<file path="config.mk">
export PLATFORM = asap7
export DESIGN_NAME = sccb_write_master
export DESIGN_NICKNAME = d
export VERILOG_FILES = /design/src/rtl/sccb_write_master.sv
export SDC_FILE = /design/constraint.sdc
export NUM_CORES = 1
export LEC_CHECK = 0
export BUFFER_PORTS_ARGS = -buffer_cell BUFx2_ASAP7_75t_R
export CAP_MARGIN = 20
export CORE_UTILIZATION = 53
export CORNER = BC
export CTS_CLUSTER_DIAMETER = 30
export DETAILED_ROUTE_END_ITERATION = 16
export GPL_TIMING_DRIVEN = 0
export HOLD_SLACK_MARGIN = 5.0
export PLACE_DENSITY = 0.77
export SLEW_MARGIN = 5
export SYNTH_ARGS = -nofsm -noshare
export SYNTH_HDL_FRONTEND = slang
export SYNTH_SLANG_ARGS = --single-unit
</file>
<file path="constraint.sdc">
# times in ps, capacitances in fF
create_clock -name i_clk -period 290 [get_ports i_clk]
set_clock_uncertainty 20 [all_clocks]
set_input_delay 58 -clock i_clk [delete_from_list [all_inputs] [get_ports i_clk]]
set_output_delay 58 -clock i_clk [all_outputs]
set_load 5 [all_outputs]
</file>
<file path="src/rtl/sccb_write_master.sv">
// SCCB 3-phase write master: sends DEVICE_ID, sub-address and data, each followed by a
// released 9th bit whose sampled level feeds the sticky o_nack flag.
module sccb_write_master #(
  parameter int          CLK_FREQUENCY  = 25000000,
  parameter int          SCCB_FREQUENCY = 100000,
  parameter logic [7:0]  DEVICE_ID      = 8'h42
) (
  input  logic       i_clk,
  input  logic       i_reset_n,
  input  logic       i_start,
  input  logic [7:0] i_address,
  input  logic [7:0] i_data,
  input  logic       i_sio_d,
  output logic       o_ready,
  output logic       o_sio_c,
  output logic       o_sio_d,
  output logic       o_sio_d_oe,
  output logic       o_nack
);

  localparam int QUARTER = CLK_FREQUENCY / (4 * SCCB_FREQUENCY);
  localparam int QW      = (QUARTER > 2) ? $clog2(QUARTER) : 1;
  localparam logic [QW-1:0] Q_LAST = QW'(QUARTER - 1);

  if (QUARTER < 2) begin : g_quarter_check
    $error("sccb_write_master: QUARTER must be at least 2");
  end

  typedef enum logic [2:0] {
    S_IDLE,
    S_START,
    S_BIT,
    S_STOP,
    S_BUS_FREE
  } state_t;

  state_t          state, state_n;
  logic [QW-1:0]   qcnt, qcnt_n;
  logic [1:0]      quarter, quarter_n;
  logic [3:0]      bit_cnt, bit_n;
  logic [1:0]      phase, phase_n;
  logic [7:0]      addr_q, addr_n;
  logic [7:0]      data_q, data_n;
  logic            nack_n;
  logic            tick;
  logic [7:0]      cur_byte;
  logic            c_n, d_n, oe_n, ready_n;

  assign tick = (qcnt == Q_LAST);

  // Handshake: a request is taken on any rising edge where o_ready=1 and i_start=1;
  // o_ready drops on that same edge and i_start is not looked at again until o_ready returns.
  always_comb begin
    state_n   = state;
    qcnt_n    = tick ? '0 : qcnt + 1'b1;
    quarter_n = quarter;
    bit_n     = bit_cnt;
    phase_n   = phase;
    addr_n    = addr_q;
    data_n    = data_q;
    nack_n    = o_nack;
    case (state)
      S_IDLE: begin
        qcnt_n = '0;
        if (i_start) begin
          state_n   = S_START;
          quarter_n = 2'd0;
          bit_n     = 4'd0;
          phase_n   = 2'd0;
          addr_n    = i_address;
          data_n    = i_data;
          nack_n    = 1'b0;
        end
      end
      S_START: begin
        if (tick) begin
          if (quarter == 2'd1) begin
            state_n   = S_BIT;
            quarter_n = 2'd0;
          end else begin
            quarter_n = quarter + 2'd1;
          end
        end
      end
      S_BIT: begin
        if (tick) begin
          // Slave answers in the 9th slot; sample at the end of the first C-high quarter.
          if (bit_cnt == 4'd8 && quarter == 2'd2 && i_sio_d) nack_n = 1'b1;
          if (quarter == 2'd3) begin
            quarter_n = 2'd0;
            if (bit_cnt == 4'd8) begin
              bit_n = 4'd0;
              if (phase == 2'd2) begin
                phase_n = 2'd0;
                state_n = S_STOP;
              end else begin
                phase_n = phase + 2'd1;
              end
            end else begin
              bit_n = bit_cnt + 4'd1;
            end
          end else begin
            quarter_n = quarter + 2'd1;
          end
        end
      end
      S_STOP: begin
        if (tick) begin
          if (quarter == 2'd2) begin
            state_n   = S_BUS_FREE;
            quarter_n = 2'd0;
          end else begin
            quarter_n = quarter + 2'd1;
          end
        end
      end
      S_BUS_FREE: begin
        if (tick) begin
          if (quarter == 2'd3) begin
            state_n   = S_IDLE;
            quarter_n = 2'd0;
          end else begin
            quarter_n = quarter + 2'd1;
          end
        end
      end
      default: begin
        state_n   = S_IDLE;
        quarter_n = 2'd0;
      end
    endcase
  end

  // Outputs are decoded from the next state so the registered pins line up with the state.
  always_comb begin
    case (phase_n)
      2'd1:    cur_byte = addr_n;
      2'd2:    cur_byte = data_n;
      default: cur_byte = DEVICE_ID;
    endcase
    c_n     = 1'b1;
    d_n     = 1'b1;
    oe_n    = 1'b1;
    ready_n = (state_n == S_IDLE);
    case (state_n)
      S_START: begin
        c_n = (quarter_n == 2'd0);
        d_n = 1'b0;
      end
      S_BIT: begin
        c_n = quarter_n[1];
        if (bit_n == 4'd8) begin
          oe_n = 1'b0;
          d_n  = 1'b1;
        end else begin
          d_n = cur_byte[~bit_n[2:0]];
        end
      end
      S_STOP: begin
        c_n = (quarter_n != 2'd0);
        d_n = (quarter_n == 2'd2);
      end
      default: begin
        c_n = 1'b1;
        d_n = 1'b1;
      end
    endcase
  end

  always_ff @(posedge i_clk or negedge i_reset_n) begin
    if (!i_reset_n) begin
      state      <= S_IDLE;
      qcnt       <= '0;
      quarter    <= 2'd0;
      bit_cnt    <= 4'd0;
      phase      <= 2'd0;
      addr_q     <= 8'd0;
      data_q     <= 8'd0;
      o_nack     <= 1'b0;
      o_ready    <= 1'b1;
      o_sio_c    <= 1'b1;
      o_sio_d    <= 1'b1;
      o_sio_d_oe <= 1'b1;
    end else begin
      state      <= state_n;
      qcnt       <= qcnt_n;
      quarter    <= quarter_n;
      bit_cnt    <= bit_n;
      phase      <= phase_n;
      addr_q     <= addr_n;
      data_q     <= data_n;
      o_nack     <= nack_n;
      o_ready    <= ready_n;
      o_sio_c    <= c_n;
      o_sio_d    <= d_n;
      o_sio_d_oe <= oe_n;
    end
  end

endmodule

</file>
# After elaboration in Yosys (flattened, before gate mapping)
# Cells that the tools add are included.
# Widths: inputs -> output; s select.
totals:
  regBits: 38
  word_cells: 96
  out_inout_bits: 5
classes:
  n_bitwise: 1
  reduce_logical: 9
  n_lt_le_gt_ge: 1
  mux: 49
  n_eq_ne: 20
  add_sub_neg: 4
op_table:
  columns: ["cell", "count"]
  rows:
  - ["$mux 3", 11]
  - ["$mux 8", 4]
  - ["$mux 2", 12]
  - ["$mux 4", 4]
  - ["$pmux 8 s2", 1]
  - ["$pmux 3 s5", 1]
  - ["$eq 3x2->1 const B", 4]
  - ["$mux 6", 2]
  - ["$eq 2x2->1 const B", 5]
  - ["$eq 4x4->1 const B", 2]
  - ["$pmux 2 s4", 1]
  - ["$pmux 4 s2", 1]
  - ["$mux 1", 7]
  - ["$add 6x1->6 const B", 1]
  - ["$eq 3x1->1 const B", 2]
  - ["$eq 6x6->1 const B", 1]
  - ["$logic_not 3->1", 2]
  - ["$ne 2x2->1 const B", 3]
  - ["$pmux 1 s3", 2]
  - ["$add 2x1->2 const B", 2]
  - ["$add 4x1->4 const B", 1]
  - ["$eq 2x1->1 const B", 2]
  - ["$lt 3x4->1 const B", 1]
  - ["$pmux 2 s2", 1]
  - ["9 further kinds", 11]

# Longest topological paths before layout
# Gate-level depths: netlist of the first run.
logic_depth:
  ltp_word: 12
  mapped_depth: 11

# Least setup slack after synthesis of the first run
# OpenSTA, ideal clock, no wires.
synth_timing:
  kind: "reg2reg"
  startpoint: "reg quarter[0]"
  endpoint: "reg o_sio_d"
  stages_incl_launch_ff: 10
  setup_time_ps: 5.9
  t_required_ps: 264.1
  t_arrival_ps: 272.5
  n_path_buf: 1
  path_slack_ps: -8.5
  path_cell_list: "DFFASRHQNx1 > OR4x1 > OR4x1 > BUFx6f > OR4x1 > AND3x1 > AO21x2 > OR4x1 > OR4x1 > OA211x2"
synth_via:
  elab_cells_between_ends: 40
  classes_between: "add/sub: 1; eq/ne: 10; mux: 28; bitwise: 1"
synth_lines:
  columns: ["item", "line_no", "text"]
  rows:
  - ["start, declared", "39", "logic [1:0] quarter, quarter_n;"]
  - ["start signal, assigned", "187", "quarter <= quarter_n;"]
  - ["$eq 2x2->1 (*)", "89", "if (quarter == 2'd3) begin"]
  - ["$mux 4 (*)", "89", null]
  - ["$mux 4 (*)", "86", "if (tick) begin"]
  - ["$pmux 4 s2 (*)", "62", "case (state)"]
  - ["named net bit_n[2]", "40", "logic [3:0] bit_cnt, bit_n;"]
  - ["$not 3->3", "156", "d_n = cur_byte[~bit_n[2:0]];"]
  - ["$bmux 1 s3", "156", null]
  - ["$mux 1 (implied by the code)", "156", null]
  - ["$mux 1 (*)", "152", "if (bit_n == 4'd8) begin"]
  - ["$pmux 1 s3 (*)", "145", "case (state_n)"]
  - ["named net d_n", "47", "logic c_n, d_n, oe_n, ready_n;"]
  - ["end signal, assigned", "195", "o_sio_d <= d_n;"]
  - ["end, declared", "16", "output logic o_sio_d,"]
# Mark *: on every way through the listed nets, which the timed path passes. The rest lies on a longest branch. The select of a mux whose other input is x is not followed.
# A chain may end at the register's enable or synchronous reset.

# Worst setup path in the final report of the first run
layout_timing:
  startpoint: "reg quarter[1]"
  endpoint: "reg o_sio_d"
# The elaborated chain is that of the path after synthesis.

==> impl_metrics.py, run 1 <==
metrics = {
    "clock_network": {
        "cts_buffers": 5,
        "cts_tree": "done",
        "cts_hold_buf": 0,
        "clk_pin_slew_ps": 29,
        "cts.sinks": 38,
        "cts.path.max_buffers": 2,
        "insertion_delay_ps": 40,
        "cts_root_buf": "BUFx2",
        "ctsHtreeMaxLevel": 2,
    },
    "route": {
        "wl_per_cell_um": 1.699,
        "post-route-drc-count": 0,
        "initialDrtViolationCount": 33,
        "vias": 2459,
        "viasPerCell": 6.664,
        "routed_wl_um": 627,
        "antenna_left": 0,
        "firstDrtPassIters": 4,
    },
    "floorplan": {
        "dieArea_um2": 97.32,
        "die-height_um": 9.865,
        "rows": 28,
        "die_w_um": 9.865,
        "core-area_um2": 59.19,
        "start_util_pct": 55.39,
        "io_pins": 25,
    },
    "setup_path": {
        "crit_arrival_ps": 316,
        "required_ps": 308,
        "worst_setup_path_start_kind": "flop",
        "worstSetupPathType": "reg2reg",
        "worstPathMaxFanout": 5,
        "rrSetupSlack_ps": -8,
        "endpoint_kind": "flop",
    },
    "global_routing": {
        "grt.m2_usage_pct": 18.98,
        "grt_pass1_vias": 2200,
        "grt_pass1_wl_mm": 1.026,
        "gr-total-overflow": 0,
        "grt_max_degree": 39,
        "grtUsageTotal_pct": 8.187,
        "use_m3_pct": 16.28,
        "grt-busiest-layer": "M2",
        "gr-usage-m4_pct": 2.439,
    },
    "sta": {
        "finalCritPeriodShare_pct": 102.7,
        "hold_viol": 0,
        "finalWorstSetupSlack_ps": -7.768,
        "rsz0062_at_grt": "yes",
        "slew_headroom_pct": 60.07,
        "holdWs_ps": 9.467,
        "setup_viol": 1,
        "tightest_slew_ps": 127.8,
        "post-route-min-period_ps": 297.8,
        "fmax_mhz": 3358,
        "slew_viol_final": 0,
    },
    "min_path": {
        "hp-class": "in2reg",
    },
    "place": {
        "place.gp.congestion": 0.5534,
        "io_buffers": 24,
        "dp_hpwl_um": 462,
        "pre_cts_slack_ps": -15.19,
    },
    "power": {
        "total_leakage_power_nw": 23.38,
        "ir_drop_mv": 1.500,
        "p_comb_share_pct": 5.5,
        "pwr-share-clk_pct": 42.0,
        "switching_share_pct": 29.92,
        "p_per_area_mw_per_mm2": 6790,
        "power_mw": 0.2678,
        "switching_power_mw": 0.08013,
        "p_int_mw": 0.1876,
        "seqPwrFrac_pct": 52.5,
    },
    "logic_synthesis": {
        "netlist_top_cells_count": "38 x DFFASRHQNx1, 28 x INVx1, 19 x OA21x2, 18 x AND3x1, 18 x NAND2x1",
        "synth_largest_area_cell": "DFFASRHQNx1",
        "yosysWarnings": 1,
        "yosys_most_used_dff": "DFFASRHQNx1",
        "netlist_area_um2": 32.79,
        "seq_area_frac_synth_pct": 43.93,
        "synth_most_common_cell": "DFFASRHQNx1",
        "synthCells": 234,
        "ys_ff_latch": 38,
        "avgSynthCellArea_um2": 0.1401,
        "synth_cell_types": 38,
        "synth_area_leaders": "DFFASRHQNx1 44%, OA21x2 5.9%, AND3x1 4.8%",
        "synth_top_area_share_pct": 43.93,
        "synthArstFlopShare_pct": 100.0,
    },
    "cells_and_area": {
        "final_layout_size_suffix_gt1_share_pct": 34.50,
        "fin_util_pct": 66.63,
        "num_antenna_cells": 0,
        "multi_input_area_um2": 16.10,
        "area_growth_pct": 20.28,
        "regArea_um2": 14.41,
        "fillerInstances": 334,
        "final_nets": 332,
    },
    "run": {
        "maxCapViolCount": 0,
    },
    "status": {
        "violations": "setup timing",
        "status": "complete, but fails checks",
    },
}
## registers in the layout (all words and copies together) (netlist names)
signal      flops
data_q          8
o_ready         1
state           3
bit_cnt         4
quarter         2
addr_q          8
o_sio_d_oe      1
o_sio_c         1
o_nack          1
phase           2
o_sio_d         1
qcnt            6
## power groups by stage
stage	Sequential (mW)	Combinational [mW]	Clock, mW
finish	0.140	0.0149	0.112
global route	0.141	0.0160	0.120
CTS	0.140	0.0147	0.113
detailed placement	0.145	0.0147	0
global placement	0.145	0.0147	0
floorplan	0.145	0.00463	0
## worst paths after layout
kind	start	to	depth (start not counted)
worst min register to register	addr_q[1]$_DFF_PN0_	addr_q[1]$_DFF_PN0_	2
worst min-delay path	i_address[4]	addr_q[4]$_DFF_PN0_	2
worst max register to register	quarter[1]$_DFF_PN0_	o_sio_d$_DFF_PN1_	9
max in group asynchronous	i_reset_n	o_sio_d$_DFF_PN1_	1
worst max-delay path	quarter[1]$_DFF_PN0_	o_sio_d$_DFF_PN1_	9
min in group asynchronous	i_reset_n	qcnt[5]$_DFF_PN0_	1
## area by class of cell
| class | instances | area share [%] |
|---|---|---|
| flip-flops and latches | 38 | 36.52 |
| clock buffers | 6 | 1.368 |
| tie cells | 38 | 4.214 |
| clock inverters | 2 | 0.3697 |
| repair inverters | 1 | 0.1479 |
| repair buffers | 34 | 6.802 |
| multi-input cells | 154 | 40.81 |
| inverters | 31 | 3.660 |
| well taps | 56 | 4.140 |
| plain buffers | 9 | 1.959 |
## critical path, cell delays in order, from the launching register on
cell and delay (ps):
DFFASRHQNx1 49, OR4x1 29, OR4x1 30, BUFx6f 16, OR4x1 32, AND3x1 16, AO21x2 21, OR4x1 31
OR4x1 24, OA211x2 27
## cell families after synthesis
group / synth area share, %
AND/OR/NAND/NOR: 27.52
AO/OA/AOI/OAI: 20.41
buffers and inverters: 7.025
flip-flops: 43.93
XOR/XNOR: 0.9782
other: 0.1334
## stage by stage
stage / instance area, um^2 / TNS (ps) / std cells
finish: 39.44 / -7.768 / 369
detailed placement: 37.86 / -15.19 / 351
CTS: 39.25 / -8.324 / 366
floorplan: 34.48 / -1.431 / 271
global placement: 37.86 / -14.95 / 351
global route: 39.44 / -13.49 / 369
## layer usage
layer  vias up  wire (um)
M1         935          -
M2        1354        236
M3         150        316
M4          20         55
M5           0         19
M6           0          0
M7           -          0
## cells in the final DEF (no fill, tap or decap), types with 12 or more instances in the layout
cell type and n:
TIEHIx1 38, AND3x1 18, OA21x2 19, BUFx2 34
BUFx3 12, AO21x1 12, INVx1 28, AND2x2 12
DFFASRHQNx1 38, NAND2x1 18
## repair_timing
| action | 4_1_cts | 5_1_grt |
|---|---|---|
| pin swaps | 2 | 6 |
| setup buffers | 7 | 3 |
| gates cloned | 0 | 1 |
| setup endpoints to repair | 1 | 1 |
| resized for setup | 2 | 1 |
Power figures use the tool's default switching activity.
==> run 2: changes to the inputs <==
--- a/config.mk
+++ b/config.mk
@@ -7,6 +7,7 @@
 export LEC_CHECK = 0
 export BUFFER_PORTS_ARGS = -buffer_cell BUFx2_ASAP7_75t_R
 export CAP_MARGIN = 20
+export CORE_MARGIN = 1
 export CORE_UTILIZATION = 53
 export CORNER = BC
 export CTS_CLUSTER_DIAMETER = 30
@@ -14,6 +15,8 @@
 export GPL_TIMING_DRIVEN = 0
 export HOLD_SLACK_MARGIN = 5.0
 export PLACE_DENSITY = 0.77
+export RECOVER_POWER = 25
+export REMOVE_ABC_BUFFERS = 1
 export SLEW_MARGIN = 5
 export SYNTH_ARGS = -nofsm -noshare
 export SYNTH_HDL_FRONTEND = slang
==> run 2 against run 1 <==
Against the previous run:
- the run still ends with setup timing unresolved
- largest cell class unchanged
- sequential power hardly changed
- worst setup slack worse by 1.2 ps
- first-iteration DRC count is 18% lower
- clock power is 17% higher
- worst hold slack better by 1.4 ps
==> impl_metrics.py, run 2 (same netlist as run 1, synthesis figures left out) <==
metrics = {
    "status": {
        "status": "complete, but fails checks",
        "violations": "setup timing",
    },
    "place": {
        "io_buffers": 24,
        "place.gp.congestion": 0.5874,
        "dp_hpwl_um": 431.2,
    },
    "min_path": {
        "min_delay_worst_endpoint": "data_q[3]$_DFF_PN0_",
        "hp-class": "in2reg",
        "hp-start": "i_data[3]",
        "min_path_cells": 2,
    },
    "floorplan": {
        "rows": 28,
        "io_pins": 25,
        "start_util_pct": 55.39,
        "dieArea_um2": 97.32,
        "die_w_um": 9.865,
        "die-height_um": 9.865,
        "core-area_um2": 59.19,
    },
    "global_routing": {
        "grtUsageTotal_pct": 8.154,
        "gr-total-overflow": 0,
        "use_m3_pct": 16.79,
        "grt.m2_usage_pct": 18.40,
        "grt-busiest-layer": "M2",
        "grt_pass1_wl_mm": 1.025,
        "grt_max_degree": 39,
        "grt_pass1_vias": 2234,
        "gr-usage-m4_pct": 2.232,
    },
    "setup_path": {
        "critPathSlowestCell": "DFFASRHQNx1",
        "regToRegEndpoint": "o_sio_d$_DFF_PN1_",
        "worstPathCellList": "OR4x1 -> OR4x2 -> OR4x1 -> AND2x4 -> INVx5 -> NOR2x1 -> AO32x1 -> OR4x1 -> OA211x2",
        "worst_setup_path_start_kind": "flop",
        "ff2ff_path_depth": 9,
        "worstSetupPathType": "reg2reg",
        "critical_path.top_delay_family": "simple AND/OR/NAND/NOR gates",
        "rr_startpoint": "quarter[1]$_DFF_PN0_",
        "required_ps": 309,
        "cpMostUsedCell": "OR4x1",
        "endpoint_kind": "flop",
        "rrSetupSlack_ps": -9,
        "critPathLaunch": "quarter[1]$_DFF_PN0_",
        "crit_arrival_ps": 318,
        "worstPathMaxFanout": 8,
        "cp_slowest_stage_delay_ps": 54,
        "critPathBufInv": 1,
    },
    "sta": {
        "hold_viol": 0,
        "holdWs_ps": 10.86,
        "slew_viol_final": 0,
        "fmax_mhz": 3345,
        "rsz0062_at_grt": "yes",
        "post-route-min-period_ps": 298.9,
        "finalWorstSetupSlack_ps": -8.940,
        "setup_viol": 1,
        "timing.setup.tns_ps": -8.940,
        "finalCritPeriodShare_pct": 103.1,
        "tightest_slew_ps": 124.6,
        "slew_headroom_pct": 61.07,
    },
    "clock_network": {
        "clk_pin_slew_ps": 26,
        "cts.sinks": 38,
        "insertion_delay_ps": 39,
        "cts_tree": "done",
        "ctsHtreeMaxLevel": 2,
        "cts_root_buf": "BUFx2",
        "cts_buffers": 5,
        "cts.path.max_buffers": 2,
        "cts_hold_buf": 0,
    },
    "route": {
        "firstDrtPassIters": 4,
        "routed_wl_um": 642,
        "viasPerCell": 6.751,
        "antenna_left": 0,
        "vias": 2518,
        "post-route-drc-count": 0,
        "wl_per_cell_um": 1.721,
        "initialDrtViolationCount": 27,
    },
    "power": {
        "power_mw": 0.2871,
        "ir_drop_mv": 2.630,
        "p_per_area_mw_per_mm2": 7154,
        "total_leakage_power_nw": 24.60,
    },
    "cells_and_area": {
        "regArea_um2": 14.41,
        "area_growth_pct": 22.41,
        "multi_input_area_um2": 16.27,
        "layout_common_cells": "38 x DFFASRHQNx1, 38 x TIEHIx1, 30 x BUFx2",
        "final_layout_size_suffix_gt1_share_pct": 35.96,
        "num_antenna_cells": 0,
        "final_nets": 336,
        "fillerInstances": 334,
        "top_regs": "addr_q (8), data_q (8), qcnt (6)",
    },
    "run": {
        "maxCapViolCount": 0,
    },
}
[run 2: changes by cell type in the layout (fill, tap and decap cells not counted), sizes merged]
cell   previous run  this run
INV              34        31
BUF              49        55
NAND2            18        19
[run 2: worst max-delay path by stage]
| stage | to | cells past startpoint |
|---|---|---|
| floorplan | o_sio_d$_DFF_PN1_ | 7 |
| global placement | o_sio_d$_DFF_PN1_ | 7 |
| detailed placement | o_sio_d$_DFF_PN1_ | 7 |
| CTS | o_sio_d$_DFF_PN1_ | 9 |
| global route | o_sio_d$_DFF_PN1_ | 9 |
| finish | o_sio_d$_DFF_PN1_ | 9 |
[run 2: layout make-up]
class                           count  share of cell area, %
Tap cell                           56                  4.068
Sequential cell                    38                  35.89
Inverter                           31                  3.596
Tie cell                           38                  4.141
Timing Repair Buffer               47                  9.662
Clock buffer                        8                  2.107
Multi-Input combinational cell    155                  40.54
[run 2: repair_timing]
action | 4_1_cts | 5_1_grt
resized for setup | 7 | 0
setup buffers | 10 | 13
endpoints found under the setup margin | 3 | 3
gates cloned | 1 | 0
pin swaps | 11 | 1
[run 2: worst register-to-register path, stage by stage (launching register included)]
cell and delay [ps]:
DFFASRHQNx1 54, OR4x1 32, OR4x2 41, OR4x1 35, AND2x4 22, INVx5 12, NOR2x1 8, AO32x1 23
OR4x1 26, OA211x2 26
[run 2: metal layers]
| layer | part of all wire [%] | wire length (um) | vias to the layer above |
|---|---|---|---|
| M6 | 0 | 0 | 0 |
| M5 | 2.6 | 17 | 0 |
| M2 | 35 | 222 | 1381 |
| M1 | - | - | 944 |
| M4 | 11 | 71 | 17 |
| M7 | 0 | 0 | - |
| M3 | 51 | 329 | 176 |
[run 2: through the flow]
step	instances	setup WS (ps)	utilization (%)	instance area, um^2
finish	373	-8.940	67.81	40.14
global route	373	-15.05	67.81	40.14
CTS	360	-13.81	65.89	39.00
detailed placement	341	-81.02	62.34	36.90
global placement	341	-80.80	62.34	36.90
floorplan	261	-47.77	-	33.52
[run 2: where the power goes]
group	total [mW]	internal, mW	switching [mW]
clock	0.131	0.0663	0.0652
combinational	0.0152	0.00445	0.0107
sequential	0.140	0.140	0
total	0.287	0.211	0.0759
==> run 3: changes to the inputs <==
--- a/config.mk
+++ b/config.mk
@@ -15,7 +15,7 @@
 export GPL_TIMING_DRIVEN = 0
 export HOLD_SLACK_MARGIN = 5.0
 export PLACE_DENSITY = 0.77
-export RECOVER_POWER = 25
+export RECOVER_POWER = 50
 export REMOVE_ABC_BUFFERS = 1
 export SLEW_MARGIN = 5
 export SYNTH_ARGS = -nofsm -noshare
==> run 3 against run 2 <==
Against the previous run:
- the flow still finishes with violations (setup timing)
- routed wire length did not move
- global-route usage did not move
- clock power barely moved
- critical path depth did not move
- final area barely moved
- first-iteration DRC count fell by 3.7%
- via count did not move
- core utilization barely moved
- clock-buffer cell count did not move
- largest cell class unchanged
==> impl_metrics.py, run 3 (same netlist as run 1, synthesis figures left out) <==
metrics = {
    "floorplan": {
        "die_w_um": 9.865,
        "start_util_pct": 55.39,
        "core-area_um2": 59.19,
        "rows": 28,
        "die-height_um": 9.865,
        "dieArea_um2": 97.32,
        "io_pins": 25,
    },
    "cells_and_area": {
        "top_regs": "addr_q (8), data_q (8), qcnt (6)",
        "final_area_um2": 40.12,
        "instances_no_fill": 373,
        "area_growth_pct": 22.37,
        "final_nets": 336,
        "final_layout_size_suffix_gt1_share_pct": 35.96,
        "layout_common_cells": "38 x DFFASRHQNx1, 38 x TIEHIx1, 31 x BUFx2",
        "fillerInstances": 333,
        "fin_util_pct": 67.78,
        "num_antenna_cells": 0,
    },
    "global_routing": {
        "grtUsageTotal_pct": 8.154,
        "grt_max_degree": 39,
        "gr-total-overflow": 0,
        "grt_pass1_vias": 2234,
        "grt_pass1_wl_mm": 1.025,
    },
    "sta": {
        "finalCritPeriodShare_pct": 103.1,
        "rsz0062_at_grt": "yes",
        "tightest_slew_ps": 124.6,
        "slew_headroom_pct": 61.07,
        "hold_viol": 0,
        "finalWorstSetupSlack_ps": -8.940,
        "fmax_mhz": 3345,
        "slew_viol_final": 0,
        "post-route-min-period_ps": 298.9,
        "setup_viol": 1,
    },
    "route": {
        "wl_m3_um": 329,
        "drt-m2-wl_um": 222,
        "initialDrtViolationCount": 26,
        "post-route-drc-count": 0,
        "firstDrtPassIters": 4,
        "viasPerCell": 6.751,
        "wl_per_cell_um": 1.721,
        "antenna_left": 0,
        "wl_m4_um": 71,
        "routed_wl_um": 642,
        "vias": 2518,
    },
    "setup_path": {
        "worstPathCellList": "OR4x1 -> OR4x2 -> OR4x1 -> AND2x4 -> INVx5 -> NOR2x1 -> AO32x1 -> OR4x1 -> OA211x2",
        "worstSetupPathType": "reg2reg",
        "cpMostUsedCell": "OR4x1",
        "critPathSlowestCell": "DFFASRHQNx1",
        "crit_arrival_ps": 318,
        "regToRegEndpoint": "o_sio_d$_DFF_PN1_",
        "required_ps": 309,
        "worstPathMaxFanout": 8,
        "rr_startpoint": "quarter[1]$_DFF_PN0_",
        "critical_path.top_delay_family": "simple AND/OR/NAND/NOR gates",
        "ff2ff_path_depth": 9,
        "worst_setup_path_start_kind": "flop",
        "rrSetupSlack_ps": -9,
        "cp_slowest_stage_delay_ps": 54,
        "endpoint_kind": "flop",
        "critPathBufInv": 1,
    },
    "clock_network": {
        "clk_pin_slew_ps": 26,
        "cts_buffers": 5,
        "cts.path.max_buffers": 2,
        "insertion_delay_ps": 39,
        "cts_root_buf": "BUFx2",
        "ctsHtreeMaxLevel": 2,
        "cts.sinks": 38,
        "cts_tree": "done",
    },
    "place": {
        "place_area_um2": 36.90,
        "place.gp.congestion": 0.5874,
        "io_buffers": 24,
        "dp_hpwl_um": 431.2,
        "placed_cells": 341,
    },
    "run": {
        "maxCapViolCount": 0,
    },
    "power": {
        "p_comb_share_pct": 5.3,
        "total_leakage_power_nw": 24.56,
        "p_per_area_mw_per_mm2": 7156,
        "p_int_mw": 0.2112,
        "seqPwrFrac_pct": 48.9,
        "switching_power_mw": 0.07588,
        "switching_share_pct": 26.43,
        "pwr-share-clk_pct": 45.8,
        "power_mw": 0.2871,
        "ir_drop_mv": 2.630,
    },
    "status": {
        "violations": "setup timing",
        "status": "complete, but fails checks",
    },
    "min_path": {
        "min_path_cells": 2,
        "hp-class": "in2reg",
        "hp-start": "i_data[3]",
        "min_delay_worst_endpoint": "data_q[3]$_DFF_PN0_",
    },
}
## run 3: cell count changes in the layout (fill, tap and decap cells not counted)
cell,before,now
BUFx3,21,20
BUFx2,30,31
## run 3: routing by layer
metal	vias up	share of wire, %	track usage [%]
M1	944	-	-
M2	1381	35	18.40
M3	176	51	16.79
M4	17	11	2.232
M5	0	2.6	2.283
M6	0	0	0
M7	-	0	0
## run 3: per-stage QoR
stage | setup TNS [ps] | worst slack (ps) | hold slack [ps]
after floorplan | -64.23 | -47.77 | 12.21
after global placement | -142.5 | -80.80 | 25.27
after detailed placement | -147.1 | -81.02 | 25.44
after CTS | -13.81 | -13.81 | 11.03
after global routing | -15.05 | -15.05 | 8.371
final | -8.940 | -8.940 | 10.86
## run 3: worst max-delay path by stage
stage	to	startpoint	cells after the start	slack (ps)
2_1_floorplan	o_sio_d$_DFF_PN1_	state[1]$_DFF_PN0_	7	-48
3_3_place_gp	o_sio_d$_DFF_PN1_	state[1]$_DFF_PN0_	7	-81
3_5_place_dp	o_sio_d$_DFF_PN1_	state[1]$_DFF_PN0_	7	-81
4_1_cts	o_sio_d$_DFF_PN1_	quarter[1]$_DFF_PN0_	9	-14
5_1_grt	o_sio_d$_DFF_PN1_	quarter[1]$_DFF_PN0_	9	-15
6_report	o_sio_d$_DFF_PN1_	quarter[1]$_DFF_PN0_	9	-9
## run 3: power by group through the flow
stage,Clock [mW],Combinational (mW),Sequential [mW]
2_1_floorplan,0,0.00463,0.145
3_3_place_gp,0,0.0146,0.145
3_5_place_dp,0,0.0147,0.145
4_1_cts,0.131,0.0151,0.140
5_1_grt,0.138,0.0162,0.141
6_report,0.131,0.0152,0.140
## run 3: layout make-up
type	count	area, um^2	share of cell area, %
Multi-Input combinational cell	155	16.27	40.55
Inverter	31	1.443	3.597
Sequential cell	38	14.41	35.90
Clock buffer	8	0.8456	2.108
Tie cell	38	1.662	4.142
Timing Repair Buffer	47	3.864	9.629
Tap cell	56	1.633	4.070
## run 3: timing repair
action | CTS | global route
resized for setup | 7 | 0
hold buffers | 0 | 0
pin swaps | 11 | 1
cloned | 1 | 0
setup buffers | 10 | 13
endpoints found under the setup margin | 3 | 3
